File: src/rtl/icache_refill_unit_pkg.sv
// Shared constants and state encoding for the instruction-cache refill unit.
package icache_refill_unit_pkg;

    typedef enum logic [1:0] {
        ST_IDLE   = 2'd0,
        ST_REQ    = 2'd1,
        ST_DATA   = 2'd2,
        ST_UPDATE = 2'd3
    } refill_state_e;

    localparam int LINE_BITS        = 256;
    localparam int BEAT_BITS        = 64;
    localparam int BEATS_PER_LINE   = 4;
    localparam int ADDR_BITS        = 64;
    localparam int TAG_WIDTH_DEF    = 51;
    localparam int INDEX_WIDTH_DEF  = 8;
    localparam int OFFSET_WIDTH_DEF = 5;

endpackage

File: src/rtl/icache_refill_unit_line_assembler.sv
// Collects 64-bit beats into a 256-bit line; beat k lands in line[64k : 64k+63].
module refill_line_assembler
    import icache_refill_unit_pkg::*;
(
    input  logic                   clk,
    input  logic                   rst,
    input  logic                   clear,
    input  logic                   wr_en,
    input  logic [1:0]             wr_idx,
    input  logic [0:BEAT_BITS-1]   wr_data,
    output logic [0:LINE_BITS-1]   line
);

    logic [7:0] base;

    assign base = {wr_idx, 6'd0};

    // Line register: cleared at refill start, written one beat at a time.
    always_ff @(posedge clk or posedge rst) begin
        if (rst) begin
            line <= '0;
        end else if (clear) begin
            line <= '0;
        end else if (wr_en) begin
            line[base +: BEAT_BITS] <= wr_data;
        end
    end

endmodule

File: src/rtl/icache_refill_unit.sv
// Instruction-cache miss refill: one line read, four beats, one update strobe.
// Optional build macro REFILL_TIMEOUT_EN aborts a refill that stalls for TIMEOUT_CYCLES.
module icache_refill_unit
    import icache_refill_unit_pkg::*;
#(
    parameter int TAG_WIDTH      = TAG_WIDTH_DEF,
    parameter int INDEX_WIDTH    = INDEX_WIDTH_DEF,
    parameter int OFFSET_WIDTH   = OFFSET_WIDTH_DEF,
    parameter int TIMEOUT_CYCLES = 256
) (
    input  logic                    clock_i,
    input  logic                    reset_i,
    input  logic                    isCacheMiss_i,
    input  logic [0:TAG_WIDTH-1]    missTag_i,
    input  logic [0:INDEX_WIDTH-1]  missIndex_i,
    output logic                    memReadReq_o,
    output logic [0:ADDR_BITS-1]    memAddr_o,
    input  logic                    memReadAck_i,
    input  logic                    memDataValid_i,
    input  logic [0:BEAT_BITS-1]    memData_i,
    output logic [0:TAG_WIDTH-1]    newTag_o,
    output logic [0:INDEX_WIDTH-1]  newIndex_o,
    output logic [0:OFFSET_WIDTH-1] newOffset_o,
    output logic [0:LINE_BITS-1]    newCacheline_o,
    output logic                    cacheUpdateEnable_o,
    output logic                    busy_o,
    output logic                    refillError_o
);

    refill_state_e            state_r, state_nxt_s;
    logic [0:TAG_WIDTH-1]     tag_r, tag_nxt_s;
    logic [0:INDEX_WIDTH-1]   index_r, index_nxt_s;
    logic                     armed_r;
    logic [1:0]               beat_cnt_r;
    logic                     latch_s, beat_s, timeout_s;
    logic                     req_nxt_s, upd_nxt_s, busy_nxt_s;
    logic [0:ADDR_BITS-1]     addr_nxt_s;
    logic [0:TAG_WIDTH-1]     new_tag_nxt_s;
    logic [0:INDEX_WIDTH-1]   new_index_nxt_s;

    assign latch_s     = (state_r == ST_IDLE) && isCacheMiss_i && armed_r;
    assign beat_s      = (state_r == ST_DATA) && memDataValid_i;
    assign tag_nxt_s   = latch_s ? missTag_i : tag_r;
    assign index_nxt_s = latch_s ? missIndex_i : index_r;
    assign newOffset_o = '0;

`ifdef REFILL_TIMEOUT_EN
    localparam int PROG_BITS = $clog2(TIMEOUT_CYCLES + 1);
    logic [PROG_BITS-1:0] prog_cnt_r;
    logic                 progress_s, waiting_s;

    assign waiting_s  = (state_r == ST_REQ) || (state_r == ST_DATA);
    assign progress_s = latch_s || ((state_r == ST_REQ) && memReadAck_i) || beat_s;
    assign timeout_s  = waiting_s && !progress_s &&
                        (prog_cnt_r == PROG_BITS'(TIMEOUT_CYCLES - 1));

    // Progress watchdog: restarts on any ack or beat, idles outside REQ/DATA.
    always_ff @(posedge clock_i or posedge reset_i) begin
        if (reset_i) begin
            prog_cnt_r <= '0;
        end else if (progress_s || timeout_s || !waiting_s) begin
            prog_cnt_r <= '0;
        end else begin
            prog_cnt_r <= prog_cnt_r + 1'b1;
        end
    end
`else
    // Without the watchdog a refill never aborts; the comparison is constant false.
    assign timeout_s = (TIMEOUT_CYCLES < 0);
`endif

    // State register.
    always_ff @(posedge clock_i or posedge reset_i) begin
        if (reset_i) begin
            state_r <= ST_IDLE;
        end else begin
            state_r <= state_nxt_s;
        end
    end

    // Next-state logic.
    always_comb begin
        state_nxt_s = state_r;
        case (state_r)
            ST_IDLE:   state_nxt_s = latch_s ? ST_REQ : ST_IDLE;
            ST_REQ: begin
                if (timeout_s)         state_nxt_s = ST_IDLE;
                else if (memReadAck_i) state_nxt_s = ST_DATA;
                else                   state_nxt_s = ST_REQ;
            end
            ST_DATA: begin
                if (timeout_s)
                    state_nxt_s = ST_IDLE;
                else if (beat_s && (beat_cnt_r == 2'(BEATS_PER_LINE - 1)))
                    state_nxt_s = ST_UPDATE;
                else
                    state_nxt_s = ST_DATA;
            end
            ST_UPDATE: state_nxt_s = ST_IDLE;
            default:   state_nxt_s = ST_IDLE;
        endcase
    end

    // Miss capture, beat counter and re-arm tracking; a held miss level stays disarmed.
    always_ff @(posedge clock_i or posedge reset_i) begin
        if (reset_i) begin
            tag_r      <= '0;
            index_r    <= '0;
            beat_cnt_r <= 2'd0;
            armed_r    <= 1'b1;
        end else begin
            tag_r   <= tag_nxt_s;
            index_r <= index_nxt_s;
            if (latch_s || timeout_s) begin
                beat_cnt_r <= 2'd0;
            end else if (beat_s) begin
                beat_cnt_r <= beat_cnt_r + 2'd1;
            end
            if (timeout_s || latch_s) begin
                armed_r <= 1'b0;
            end else if (!isCacheMiss_i) begin
                armed_r <= 1'b1;
            end
        end
    end

    // Output decode from the upcoming state so every output is a flop.
    always_comb begin
        req_nxt_s       = (state_nxt_s == ST_REQ);
        upd_nxt_s       = (state_nxt_s == ST_UPDATE);
        busy_nxt_s      = (state_nxt_s != ST_IDLE);
        addr_nxt_s      = '0;
        new_tag_nxt_s   = '0;
        new_index_nxt_s = '0;
        if (req_nxt_s) begin
            addr_nxt_s = ADDR_BITS'({tag_nxt_s, index_nxt_s, {OFFSET_WIDTH{1'b0}}});
        end else begin
            addr_nxt_s = '0;
        end
        if (upd_nxt_s) begin
            new_tag_nxt_s   = tag_nxt_s;
            new_index_nxt_s = index_nxt_s;
        end else begin
            new_tag_nxt_s   = '0;
            new_index_nxt_s = '0;
        end
    end

    // Output registers.
    always_ff @(posedge clock_i or posedge reset_i) begin
        if (reset_i) begin
            memReadReq_o        <= 1'b0;
            memAddr_o           <= '0;
            cacheUpdateEnable_o <= 1'b0;
            newTag_o            <= '0;
            newIndex_o          <= '0;
            busy_o              <= 1'b0;
            refillError_o       <= 1'b0;
        end else begin
            memReadReq_o        <= req_nxt_s;
            memAddr_o           <= addr_nxt_s;
            cacheUpdateEnable_o <= upd_nxt_s;
            newTag_o            <= new_tag_nxt_s;
            newIndex_o          <= new_index_nxt_s;
            busy_o              <= busy_nxt_s;
            refillError_o       <= timeout_s;
        end
    end

    refill_line_assembler u_line (
        .clk     (clock_i),
        .rst     (reset_i),
        .clear   (latch_s || timeout_s),
        .wr_en   (beat_s),
        .wr_idx  (beat_cnt_r),
        .wr_data (memData_i),
        .line    (newCacheline_o)
    );

endmodule

File: config.mk
export PLATFORM = asap7
export DESIGN_NAME = icache_refill_unit
export DESIGN_NICKNAME = d
export VERILOG_FILES = /design/src/rtl/icache_refill_unit_pkg.sv /design/src/rtl/icache_refill_unit_line_assembler.sv /design/src/rtl/icache_refill_unit.sv
export SDC_FILE = /design/constraint.sdc
export NUM_CORES = 1
export LEC_CHECK = 0
export ABC_CLOCK_PERIOD_IN_PS = 2630
export BUFFER_PORTS_ARGS = -buffer_cell BUFx2_ASAP7_75t_R
export CAP_MARGIN = 25
export CORE_MARGIN = 1.5
export CORE_UTILIZATION = 30
export CORNER = BC
export CTS_CLUSTER_SIZE = 28
export DETAILED_ROUTE_END_ITERATION = 8
export PLACE_DENSITY_LB_ADDON = 0.15
export SLEW_MARGIN = 40
export SYNTH_ARGS = -nofsm -noshare
export SYNTH_HDL_FRONTEND = slang
export SYNTH_SLANG_ARGS = --single-unit
File: constraint.sdc
# times in ps, capacitances in fF
create_clock -name clock_i -period 2630 [get_ports clock_i]
set_clock_uncertainty 5 [all_clocks]
set_input_delay 526 -clock clock_i [delete_from_list [all_inputs] [get_ports clock_i]]
set_output_delay 526 -clock clock_i [all_outputs]
set_load 0.5 [all_outputs]
==> results of run 1 <==
## layer usage
metal | vias to the layer above | wire, um
M1 | 6965 | -
M2 | 11320 | 3075
M3 | 1367 | 3639
M4 | 322 | 878
M5 | 2 | 351
M6 | 2 | 0
M7 | - | 0
## sequential cells by signal (all words and copies together) (netlist names)
register	count
u_line.line	256
memAddr_o	59
newTag_o	51
tag_r	51
index_r	8
newIndex_o	8
beat_cnt_r	2
state_r	2
armed_r	1
busy_o	1
cacheUpdateEnable_o	1
memReadReq_o	1
## cells by family (layout without fill, tap and decap cells)
family / Yosys count / after routing / share of synthesized area
buffers and inverters: 566 / 1029 / 0.1090
and+or+nand+nor: 454 / 454 / 0.1452
DFF: 441 / 441 / 0.6086
AOI/OAI and AO/OA: 376 / 376 / 0.1368
other: 2 / 452 / 0.0003185
## area by class of cell
cell class / instances / area, um2 / share of cell area
inverters: 445 / 19.54 / 0.05611
flip-flops and latches: 441 / 167.2 / 0.4801
well taps: 278 / 8.106 / 0.02328
clock buffers: 37 / 9.579 / 0.02751
clock inverters: 8 / 0.9769 / 0.002805
multi-input cells: 830 / 77.90 / 0.2237
tie cells: 452 / 19.77 / 0.05678
repair buffers: 539 / 45.17 / 0.1297
## worst max-delay path by stage
| stage | slack [ps] | cells after the start | to |
|---|---|---|---|
| floorplan | 963 | 1 | armed_r |
| global placement | 1785 | 6 | u_line.line[95] |
| detailed placement | 1829 | 6 | u_line.line[223] |
| CTS | 1903 | 6 | u_line.line[221] |
| global route | 1876 | 7 | u_line.line[90] |
| finish | 1875 | 7 | u_line.line[90] |
## critical path: stages
cell	delay, ps
BUFx2	14
INVx1	6
OR4x2	68
BUFx6f	38
BUFx16f	22
BUFx16f	34
OA211x2	43
## through the flow
stage	instances	utilization	setup WS [ps]	power, mW
4_1_cts	3018	0.3800	1903	0.8176
2_1_floorplan	2289	-	963.2	0.5334
3_5_place_dp	2973	0.3684	1829	0.6193
3_3_place_gp	2962	0.3648	1785	0.6155
5_1_grt	3030	0.3842	1876	0.8474
6_report	3030	0.3842	1875	0.8162
## layout by cell type (no fill, tap or decap), types with 2 or more instances in the layout
master       Yosys  layout
BUFx8            0       3
INVx2            3       3
AO21x1         186     186
DFFASRHQNx1    441     441
AND3x1         134     134
OA21x2          59      59
INVx4            0       3
BUFx2           80     509
AND5x2           0       2
TIEHIx1          1     441
BUFx3           33       6
AND2x2         117     117
NAND2x1        132     132
OR4x2            0       3
TIELOx1          1      11
BUFx16f          0      40
OR3x1            2       2
INVx3            0       4
OA211x2        129     129
INVx1          442     441
BUFx6f           2       6
OR5x2            0       2
BUFx12           0       7
BUFx12f          5       4
OR2x2           61      61
## report_power, final
group          total, mW  switching (mW)  leakage [nW]  internal, mW
logic              0.309           0.147           119         0.162
clock network      0.198          0.0930          10.0         0.105
registers          0.310          0.0296          45.8         0.280
==> reports/qor_table.md, run 1 <==
| Stage | Parameter | Value |
| --- | --- | --- |
| outcome | Run status | finished clean |
| worst setup path | FF-to-FF path depth | 6 |
| route | Routed via count divided by cell count | 6.592 |
| global route | Via count of the first global-routing pass | 17770 |
| clock network | H-tree levels | 1 |
| clock network | Number of hold buffers added after cts | 0 |
| timing | Ratio of final minimum period to clock period | 0.2870 |
| route | Remaining antenna violation count | 0 |
| finish | Count of antenna diodes in the layout | 0 |
| global route | Fraction of M4 tracks used by global routing | 0.03334 |
| job | Max cap viols | 0 |
| min path | Hold depth | 2 |
| min path | Hold Path Origin | index_r[2] |
| worst setup path | Critical path startpoint | isCacheMiss_i |
| yosys | Cell count after synthesis | 1839 |
| timing | Slew HR | 0.5333 |
| timing | Final hold viol count | 0 |
| clock network | Post-CTS setup buffer count | 0 |
| timing | Worst hold-check slack | 34.88 ps |
| clock network | Insertion delay to the later sink of the worst-skew pair | 77 ps |
| finish | Synthesis-to-layout area growth | 26.77% |
| yosys | Top cells by count, synth | 442 x INVx1, 441 x DFFASRHQNx1, 186 x AO21x1, 134 x AND3x1, 132 x NAND2x1 |
| timing | Final Max Tran Viols | 0 |
| worst setup path | Reg2Reg Capture Point | u_line.line[90] |
| yosys | Flip-flop cell with the highest count after synthesis | DFFASRHQNx1 |
| placement | Buffers on Ports | 504 |
| worst setup path | Startpoint of the worst register-to-register path | state_r[1] |
| yosys | Number of warning messages in the yosys log | 1 |
| worst setup path | Category of the most critical setup path | in2reg |
| clock network | CTS Root Cell | BUFx8 |
| yosys | Yosys cell types | 23 |
| timing | Final min period | 754.8 ps |
| floorplanning | Area of the core | 906.3 um2 |
| clock network | Post-cts resize count | 0 |
| placement | Instance area after placement | 333.9 um2 |
| route | DR vias | 19970 |
| global route | Largest net degree at the start of global routing | 143 |
| min path | Class of the worst hold path | reg2reg |
| route | Iteration-0 DRC count of the detailed router | 361 |
| finish | Share of final-layout standard cells stronger than drive strength 1 | 0.3492 |
| floorplanning | Die span in y | 33.26 um |
| clock network | CTS tree | done |
| min path | Hold Crit Endpoint | memAddr_o[53] |
| yosys | Area contributors post-synth | DFFASRHQNx1 61%, INVx1 7.0%, AO21x1 5.9% |
| route | Number of optimization iterations in the first detailed-route pass | 4 |
| placement | Final HPWL DP | 5618 um |
| global route | Overflow left after global routing | 0 |
| worst setup path | Maximum fanout count along the critical path | 70 |
| worst setup path | Type of element launching the critical path | input port |
| timing | Fmax | 1.325 GHz |
| pwr | Leakage dissipation | 174.8 nW |
| finish | Final Net Count | 2862 |
| floorplanning | Effective utilization at floorplan | 0.3031 |
| route | Drt total wl | 7945 um |
| timing | Setup repair after global routing missed its margin | no |
| yosys | Share of Yosys cell area claimed by the top area cell type | 0.6086 |
| worst setup path | Endpoint class of the critical path | flop |
| timing | Final total negative setup slack | 0 ps |
| worst setup path | Required time of the critical path | 2691 ps |
| finish | Final Cell Area | 348.2 um2 |
| pwr | Peak supply drop | 0.7519 mV |
| clock network | Clock slew seen by the registers of the worst setup and hold paths | 13 ps |
| global route | M3 usage in global routing | 0.1597 |
| timing | Tightest Pin Transition | 149.3 ps |
| global route | Top Usage Layer GRT | M2 |
| global route | Overall global routing resource usage | 0.08295 |
| clock network | CTS buffer count | 25 |
| pwr | Power density over cell area | 2344 nW/um2 |
| yosys | Area leader, netlist | DFFASRHQNx1 |
| floorplanning | Horizontal die dimension | 33.26 um |
| route | Post-route DRC violation count | 0 |
| floorplanning | Full die area | 1106 um2 |
| timing | Number of setup violations in the final report | 0 |
| clock network | Bufs on Longest Clock Path | 3 |
| clock network | Sink count of the clock tree | 441 |
| global route | Wire length of the first global-routing pass | 11520 um |
| yosys | Cell area after synthesis | 274.7 um2 |
| yosys | Sequential fraction of the synthesis area | 0.6086 |
| global route | Global routing usage on M2 | 0.1948 |
| floorplanning | Row cnt | 111 |
| placement | Global placement routability congestion | 0.5644 |
| worst setup path | Setup slack on the worst flop-to-flop path | 2263 ps |
| worst setup path | Data arrival at the endpoint of the critical path | 816 ps |
| floorplanning | Top Ports | 516 |
| yosys | Async SR Flop Fraction | 1.000 |
| yosys | Post-Syn Area per Cell | 0.1494 um2 |
| route | WL/cell | 2.622 um |
| finish | Fill cell count | 4540 |
| yosys | Most common cell in the synthesized netlist | INVx1 |
| yosys | Synth Register Bits | 441 |
(Power assumes the default switching activity.)
==> run 2: changes to the inputs <==
--- a/config.mk
+++ b/config.mk
@@ -5,7 +5,8 @@
 export SDC_FILE = /design/constraint.sdc
 export NUM_CORES = 1
 export LEC_CHECK = 0
-export ABC_CLOCK_PERIOD_IN_PS = 2630
+export ABC_AREA = 1
+export ABC_CLOCK_PERIOD_IN_PS = 758
 export BUFFER_PORTS_ARGS = -buffer_cell BUFx2_ASAP7_75t_R
 export CAP_MARGIN = 25
 export CORE_MARGIN = 1.5
==> constraint.sdc (replaced) <==
# times in ps, capacitances in fF
create_clock -name clock_i -period 758 [get_ports clock_i]
set_clock_uncertainty 5 [all_clocks]
set_input_delay 151.6 -clock clock_i [delete_from_list [all_inputs] [get_ports clock_i]]
set_output_delay 151.6 -clock clock_i [all_outputs]
set_load 0.5 [all_outputs]
==> reports/qor_table.md, run 2 <==
| Stage | Parameter | Value |
| --- | --- | --- |
| outcome | Run status | finished clean |
| clock network | Bufs on Longest Clock Path | 3 |
| worst setup path | Endpoint class of the critical path | flop |
| finish | Leading cell type in the layout, fill and taps excluded | INVx1 |
| clock network | CTS tree | done |
| route | Iteration-0 DRC count of the detailed router | 354 |
| clock network | Post-cts resize count | 0 |
| yosys | Sequential fraction of the synthesis area | 0.5836 |
| global route | Overflow left after global routing | 0 |
| timing | Setup repair after global routing missed its margin | no |
| pwr | Peak supply drop | 2.315 mV |
| yosys | Yosys cell types | 25 |
| yosys | Share of Yosys cell area claimed by the top area cell type | 0.5836 |
| route | Routed length on M3 | 3506 um |
| pwr | Power density over cell area | 7990 nW/um2 |
| global route | Overall global routing resource usage | 0.08215 |
| route | Drt total wl | 8059 um |
| yosys | Post-Syn Area per Cell | 0.1464 um2 |
| yosys | Async SR Flop Fraction | 1.000 |
| timing | Final hold viol count | 0 |
| route | Post-route DRC violation count | 0 |
| worst setup path | Maximum fanout count along the critical path | 47 |
| yosys | Most common cell in the synthesized netlist | INVx1 |
| route | Amount of wire on M4 after detailed routing | 1040 um |
| worst setup path | Required time of the critical path | 809 ps |
| finish | Share of final-layout standard cells stronger than drive strength 1 | 0.2299 |
| placement | Final HPWL DP | 6088 um |
| floorplanning | Effective utilization at floorplan | 0.3013 |
| finish | Synthesis-to-layout area growth | 25.60% |
| clock network | Sink count of the clock tree | 441 |
| timing | Final total negative setup slack | 0 ps |
| pwr | Leakage dissipation | 155.8 nW |
| yosys | Synth Register Bits | 441 |
| min path | Hold depth | 1 |
| pwr | Comb pwr share | 0.374 |
| floorplanning | Row cnt | 114 |
| finish | Fill cell count | 4867 |
| timing | Number of setup violations in the final report | 0 |
| yosys | Area contributors post-synth | DFFASRHQNx1 58%, OAI21x1 11%, INVx1 8.6% |
| worst setup path | Type of element launching the critical path | input port |
| global route | Largest net degree at the start of global routing | 112 |
| timing | Ratio of final minimum period to clock period | 0.5218 |
| pwr | Net Sw Power | 1.140 mW |
| clock network | Number of hold buffers added after cts | 0 |
| timing | Worst hold-check slack | 32.94 ps |
| finish | Register ranked first by flip-flop count | u_line.line |
| floorplanning | Top Ports | 516 |
| clock network | Clock slew seen by the registers of the worst setup and hold paths | 14 ps |
| clock network | CTS Root Cell | BUFx8 |
| timing | Final Max Tran Viols | 0 |
| yosys | Area leader, netlist | DFFASRHQNx1 |
| finish | Registers with the highest flip-flop counts | u_line.line x256, memAddr_o x59 |
| route | Remaining antenna violation count | 0 |
| timing | Slew HR | 0.4087 |
| timing | Fmax | 2.529 GHz |
| finish | Final Net Count | 2996 |
| route | WL/cell | 2.539 um |
| global route | Wire length of the first global-routing pass | 11720 um |
| pwr | Switching power share of the total | 0.3965 |
| finish | Count of antenna diodes in the layout | 0 |
| yosys | Flip-flop cell with the highest count after synthesis | DFFASRHQNx1 |
| yosys | Top cells by count, synth | 563 x INVx1, 441 x DFFASRHQNx1, 267 x NAND2x1, 261 x OAI21x1, 178 x NOR2x1 |
| placement | Global placement routability congestion | 0.5613 |
| yosys | Number of warning messages in the yosys log | 1 |
| route | DR vias | 19730 |
| floorplanning | Area of the core | 950.7 um2 |
| yosys | Cell area after synthesis | 286.5 um2 |
| clock network | CTS buffer count | 26 |
| route | Routed via count divided by cell count | 6.215 |
| clock network | Insertion delay to the later sink of the worst-skew pair | 76 ps |
| job | Max cap viols | 0 |
| floorplanning | Full die area | 1149 um2 |
| pwr | Share of total power in the clock network | 0.255 |
| route | Number of optimization iterations in the first detailed-route pass | 4 |
| finish | Share of the core filled with cells | 0.3784 |
| clock network | H-tree levels | 1 |
| yosys | Cell count after synthesis | 1956 |
| worst setup path | FF-to-FF path depth | 7 |
| worst setup path | Data arrival at the endpoint of the critical path | 446 ps |
| pwr | Internal Dissipation | 1.735 mW |
| min path | Class of the worst hold path | reg2reg |
| route | Routed length on M2 | 3203 um |
| global route | Via count of the first global-routing pass | 18030 |
| floorplanning | Die span in y | 33.90 um |
| worst setup path | Category of the most critical setup path | in2reg |
| clock network | Post-CTS setup buffer count | 0 |
| timing | Final min period | 395.5 ps |
| pwr | Sequential cell fraction of total power | 0.371 |
| finish | Most frequent cells in the layout | 562 x INVx1, 509 x BUFx2, 441 x DFFASRHQNx1, 441 x TIEHIx1, 266 x NAND2x1 |
| finish | Flip-flop count of the largest register after layout | 256 |
| timing | Tightest Pin Transition | 189.2 ps |
| floorplanning | Horizontal die dimension | 33.90 um |
| placement | Buffers on Ports | 504 |
==> run 2: cell types whose count changed in the layout (fill, tap and decap cells not counted), moves of 6 or more <==
cell     delta
AND2x2    -116
AND3x1    -133
AO21x1    -185
AOI21x1    +60
BUFx16f     -6
INVx1     +121
NAND2x1   +134
NOR2x1    +178
OA211x2   -129
OAI21x1   +260
OR2x2      -60
==> run 2: kinds of logic after synthesis <==
logic type | Yosys count | synth area share
buffers and inverters | 669 | 0.1200
AND/OR/NAND/NOR | 458 | 0.1423
flip-flops | 441 | 0.5836
other | 2 | 0.0003054
AO/OA/AOI/OAI | 386 | 0.1538
==> run 2: power by group through the flow <==
stage               logic, mW  clock network [mW]  registers, mW
finish                   1.07               0.733           1.07
global route             1.14               0.770           1.08
CTS                      1.08               0.746           1.07
detailed placement       1.08                   0           1.09
global placement         1.04                   0           1.08
floorplan               0.764                   0           1.07
==> run 2: layout make-up <==
cell class / count / area, um2 / share of cell area
flip-flops and latches: 441 / 167.2 / 0.4647
multi-input cells: 844 / 84.87 / 0.2359
repair buffers: 535 / 42.60 / 0.1184
inverters: 568 / 25.02 / 0.06954
tie cells: 452 / 19.77 / 0.05495
clock buffers: 42 / 10.75 / 0.02987
well taps: 286 / 8.340 / 0.02318
clock inverters: 6 / 1.254 / 0.003485
==> run 2: stage by stage <==
step	std cells	setup WS, ps	cell area (um2)	total power, mW
floorplan	2406	27.69	306.2	1.835
global placement	3114	272.0	344.0	2.124
detailed placement	3122	294.2	346.5	2.162
CTS	3170	375.4	358.5	2.895
global route	3174	357.0	359.8	2.992
finish	3174	362.5	359.8	2.875
==> run 2: worst paths after layout <==
path	from	end	slack, ps
max in group asynchronous	reset_i	armed_r	524
setup reg to reg	state_r[0]	u_line.line[193]	378
hold reg to reg	u_line.line[245]	u_line.line[245]	33
setup / recovery	memDataValid_i	u_line.line[193]	363
min in group asynchronous	reset_i	tag_r[49]	75
hold / removal	u_line.line[245]	u_line.line[245]	33
==> run 2: critical path, stage by stage <==
cell	delay (ps)
BUFx2	14
NAND3x2	30
NOR2x2	45
BUFx3	60
NOR2x2	24
INVx3	31
BUFx16f	30
OAI21x1	15
==> run 2: metal layers <==
metal	global-route usage	vias up
M6	0	0
M7	0	-
M1	-	6976
M5	0.01829	2
M4	0.04253	290
M3	0.1521	1234
M2	0.1928	11220
==> run 3: changes to the inputs <==
--- a/config.mk
+++ b/config.mk
@@ -6,7 +6,7 @@
 export NUM_CORES = 1
 export LEC_CHECK = 0
 export ABC_AREA = 1
-export ABC_CLOCK_PERIOD_IN_PS = 758
+export ABC_CLOCK_PERIOD_IN_PS = 410
 export BUFFER_PORTS_ARGS = -buffer_cell BUFx2_ASAP7_75t_R
 export CAP_MARGIN = 25
 export CORE_MARGIN = 1.5
==> constraint.sdc (replaced) <==
# times in ps, capacitances in fF
create_clock -name clock_i -period 410 [get_ports clock_i]
set_clock_uncertainty 5 [all_clocks]
set_input_delay 82 -clock clock_i [delete_from_list [all_inputs] [get_ports clock_i]]
set_output_delay 82 -clock clock_i [all_outputs]
set_load 0.5 [all_outputs]
==> reports/qor_table.md, run 3 (synthesis results as in run 2) <==
| Stage | Parameter | Value |
| --- | --- | --- |
| pwr | Leakage dissipation | 154.3 nW |
| route | WL/cell | 2.536 um |
| placement | Buffers on Ports | 504 |
| route | Number of optimization iterations in the first detailed-route pass | 4 |
| worst setup path | Worst path bufs/invs | 2 |
| clock network | CTS buffer count | 25 |
| finish | Register ranked first by flip-flop count | u_line.line |
| floorplanning | Top Ports | 516 |
| finish | Final Net Count | 3007 |
| route | Amount of wire on M4 after detailed routing | 1015 um |
| floorplanning | Effective utilization at floorplan | 0.3013 |
| worst setup path | Required time of the critical path | 472 ps |
| floorplanning | Horizontal die dimension | 33.90 um |
| pwr | Switching power share of the total | 0.4023 |
| route | Iteration-0 DRC count of the detailed router | 285 |
| timing | Final worst slack | 121.0 ps |
| worst setup path | Cells along the critical path | INVx3 -> NAND3x2 -> NOR2x2 -> BUFx6f -> NAND2x1 -> OAI21x1 |
| clock network | Sink count of the clock tree | 441 |
| worst setup path | Startpoint of the worst register-to-register path | state_r[1] |
| worst setup path | Maximum fanout count along the critical path | 44 |
| worst setup path | Top Family by Delay on Critical Path | simple AND/OR/NAND/NOR gates |
| clock network | Post-CTS setup buffer count | 0 |
| pwr | Sequential cell fraction of total power | 0.379 |
| floorplanning | Row cnt | 114 |
| route | Drt total wl | 8068 um |
| placement | Worst Setup Slack post-DPL | 116.3 ps |
| clock network | CTS tree | done |
| route | Post-route DRC violation count | 0 |
| floorplanning | Area of the core | 950.7 um2 |
| route | Routed length on M3 | 3539 um |
| finish | Synthesis-to-layout area growth | 25.17% |
| worst setup path | Type of element launching the critical path | flop |
| timing | Tightest Pin Transition | 184.7 ps |
| clock network | H-tree levels | 1 |
| placement | Global placement routability congestion | 0.5573 |
| clock network | Insertion delay to the later sink of the worst-skew pair | 75 ps |
| clock network | CTS Root Cell | BUFx8 |
| worst setup path | Critical path startpoint | state_r[1] |
| global route | Wire length of the first global-routing pass | 11810 um |
| pwr | Internal Dissipation | 3.107 mW |
| min path | Class of the worst hold path | in2async |
| worst setup path | Data arrival at the endpoint of the critical path | 351 ps |
| pwr | Net Sw Power | 2.092 mW |
| worst setup path | Endpoint class of the critical path | flop |
| placement | Final HPWL DP | 6074 um |
| timing | Fmax | 3.460 GHz |
| route | Remaining antenna violation count | 0 |
| placement | Placed cell count | 3134 |
| global route | Overall global routing resource usage | 0.08258 |
| job | Max cap viols | 0 |
| finish | Most frequent cells in the layout | 562 x INVx1, 508 x BUFx2, 441 x DFFASRHQNx1, 441 x TIEHIx1, 265 x NAND2x1 |
| worst setup path | Category of the most critical setup path | reg2reg |
| worst setup path | Slowest cell delay on critical path | 63 ps |
| pwr | Power density over cell area | 14500 nW/um2 |
| worst setup path | Cell at the slowest stage of the critical path | DFFASRHQNx1 |
| floorplanning | Die span in y | 33.90 um |
| finish | Flip-flop count of the largest register after layout | 256 |
| clock network | Bufs on Longest Clock Path | 3 |
| timing | Final Max Tran Viols | 0 |
| timing | Worst hold-check slack | 12.20 ps |
| route | Routed length on M2 | 3217 um |
| timing | Final hold viol count | 0 |
| pwr | Peak supply drop | 4.903 mV |
| clock network | Clock slew seen by the registers of the worst setup and hold paths | 14 ps |
| route | DR vias | 19440 |
| finish | Share of final-layout standard cells stronger than drive strength 1 | 0.2324 |
| clock network | Post-cts resize count | 0 |
| floorplanning | Full die area | 1149 um2 |
| finish | Post-layout instance count excluding filler cells | 3182 |
| finish | Fill cell count | 4879 |
| pwr | Comb pwr share | 0.379 |
| timing | Number of setup violations in the final report | 0 |
| route | Routed via count divided by cell count | 6.109 |
| finish | Registers with the highest flip-flop counts | u_line.line x256, memAddr_o x59 |
| pwr | Share of total power in the clock network | 0.242 |
| timing | Final min period | 289.0 ps |
| outcome | Run status | finished clean |
| finish | Leading cell type in the layout, fill and taps excluded | INVx1 |
| timing | Ratio of final minimum period to clock period | 0.7049 |
| global route | Via count of the first global-routing pass | 18180 |
| pwr | Post-layout power | 5.200 mW |
| global route | Overflow left after global routing | 0 |
| timing | Final total negative setup slack | 0 ps |
| timing | Setup repair after global routing missed its margin | no |
| finish | Count of antenna diodes in the layout | 0 |
| timing | Slew HR | 0.4228 |
| global route | Largest net degree at the start of global routing | 80 |
| clock network | Number of hold buffers added after cts | 0 |
run 3: cell types whose count changed in the layout (fill, tap and decap cells not counted), sizes merged:
| cell | delta |
|---|---|
| CKINVDC | -2 |
| INV | +3 |
| BUF | +7 |
run 3: power by group through the flow:
stage	combinational, mW	sequential [mW]	clock, mW
2_1_floorplan	1.41	1.97	0
3_3_place_gp	1.94	2.00	0
3_5_place_dp	1.99	2.00	0
4_1_cts	1.99	1.97	1.28
5_1_grt	2.10	1.99	1.33
6_report	1.97	1.97	1.26
run 3: layer usage:
layer | share of wire | track usage
M3 | 0.44 | 0.1538
M7 | 0 | 0
M4 | 0.13 | 0.04183
M5 | 0.037 | 0.01781
M2 | 0.40 | 0.1942
M6 | 0 | 0
run 3: path summary, 6_finish.rpt:
path	end	slack [ps]	cells past startpoint
hold reg to reg	u_line.line[47]	33	1
setup reg to reg	u_line.line[198]	121	6
setup / recovery	u_line.line[198]	121	6
hold / removal	memAddr_o[42]	12	2
max in group asynchronous	u_line.line[100]	254	3
min in group clock_i	state_r[1]	23	3
run 3: metrics by stage:
step,area (um2),util
detailed placement,347.0,0.3650
floorplan,306.2,-
CTS,357.4,0.3759
global route,358.6,0.3771
finish,358.6,0.3771
global placement,345.9,0.3638
run 3: cell type report:
cell class | count | area, um2 | area share
clock inverters | 7 | 0.9040 | 0.002521
inverters | 568 | 25.09 | 0.06998
well taps | 286 | 8.340 | 0.02326
multi-input cells | 844 | 84.93 | 0.2369
tie cells | 452 | 19.77 | 0.05514
flip-flops and latches | 441 | 167.2 | 0.4662
clock buffers | 37 | 9.506 | 0.02651
repair buffers | 547 | 42.84 | 0.1195
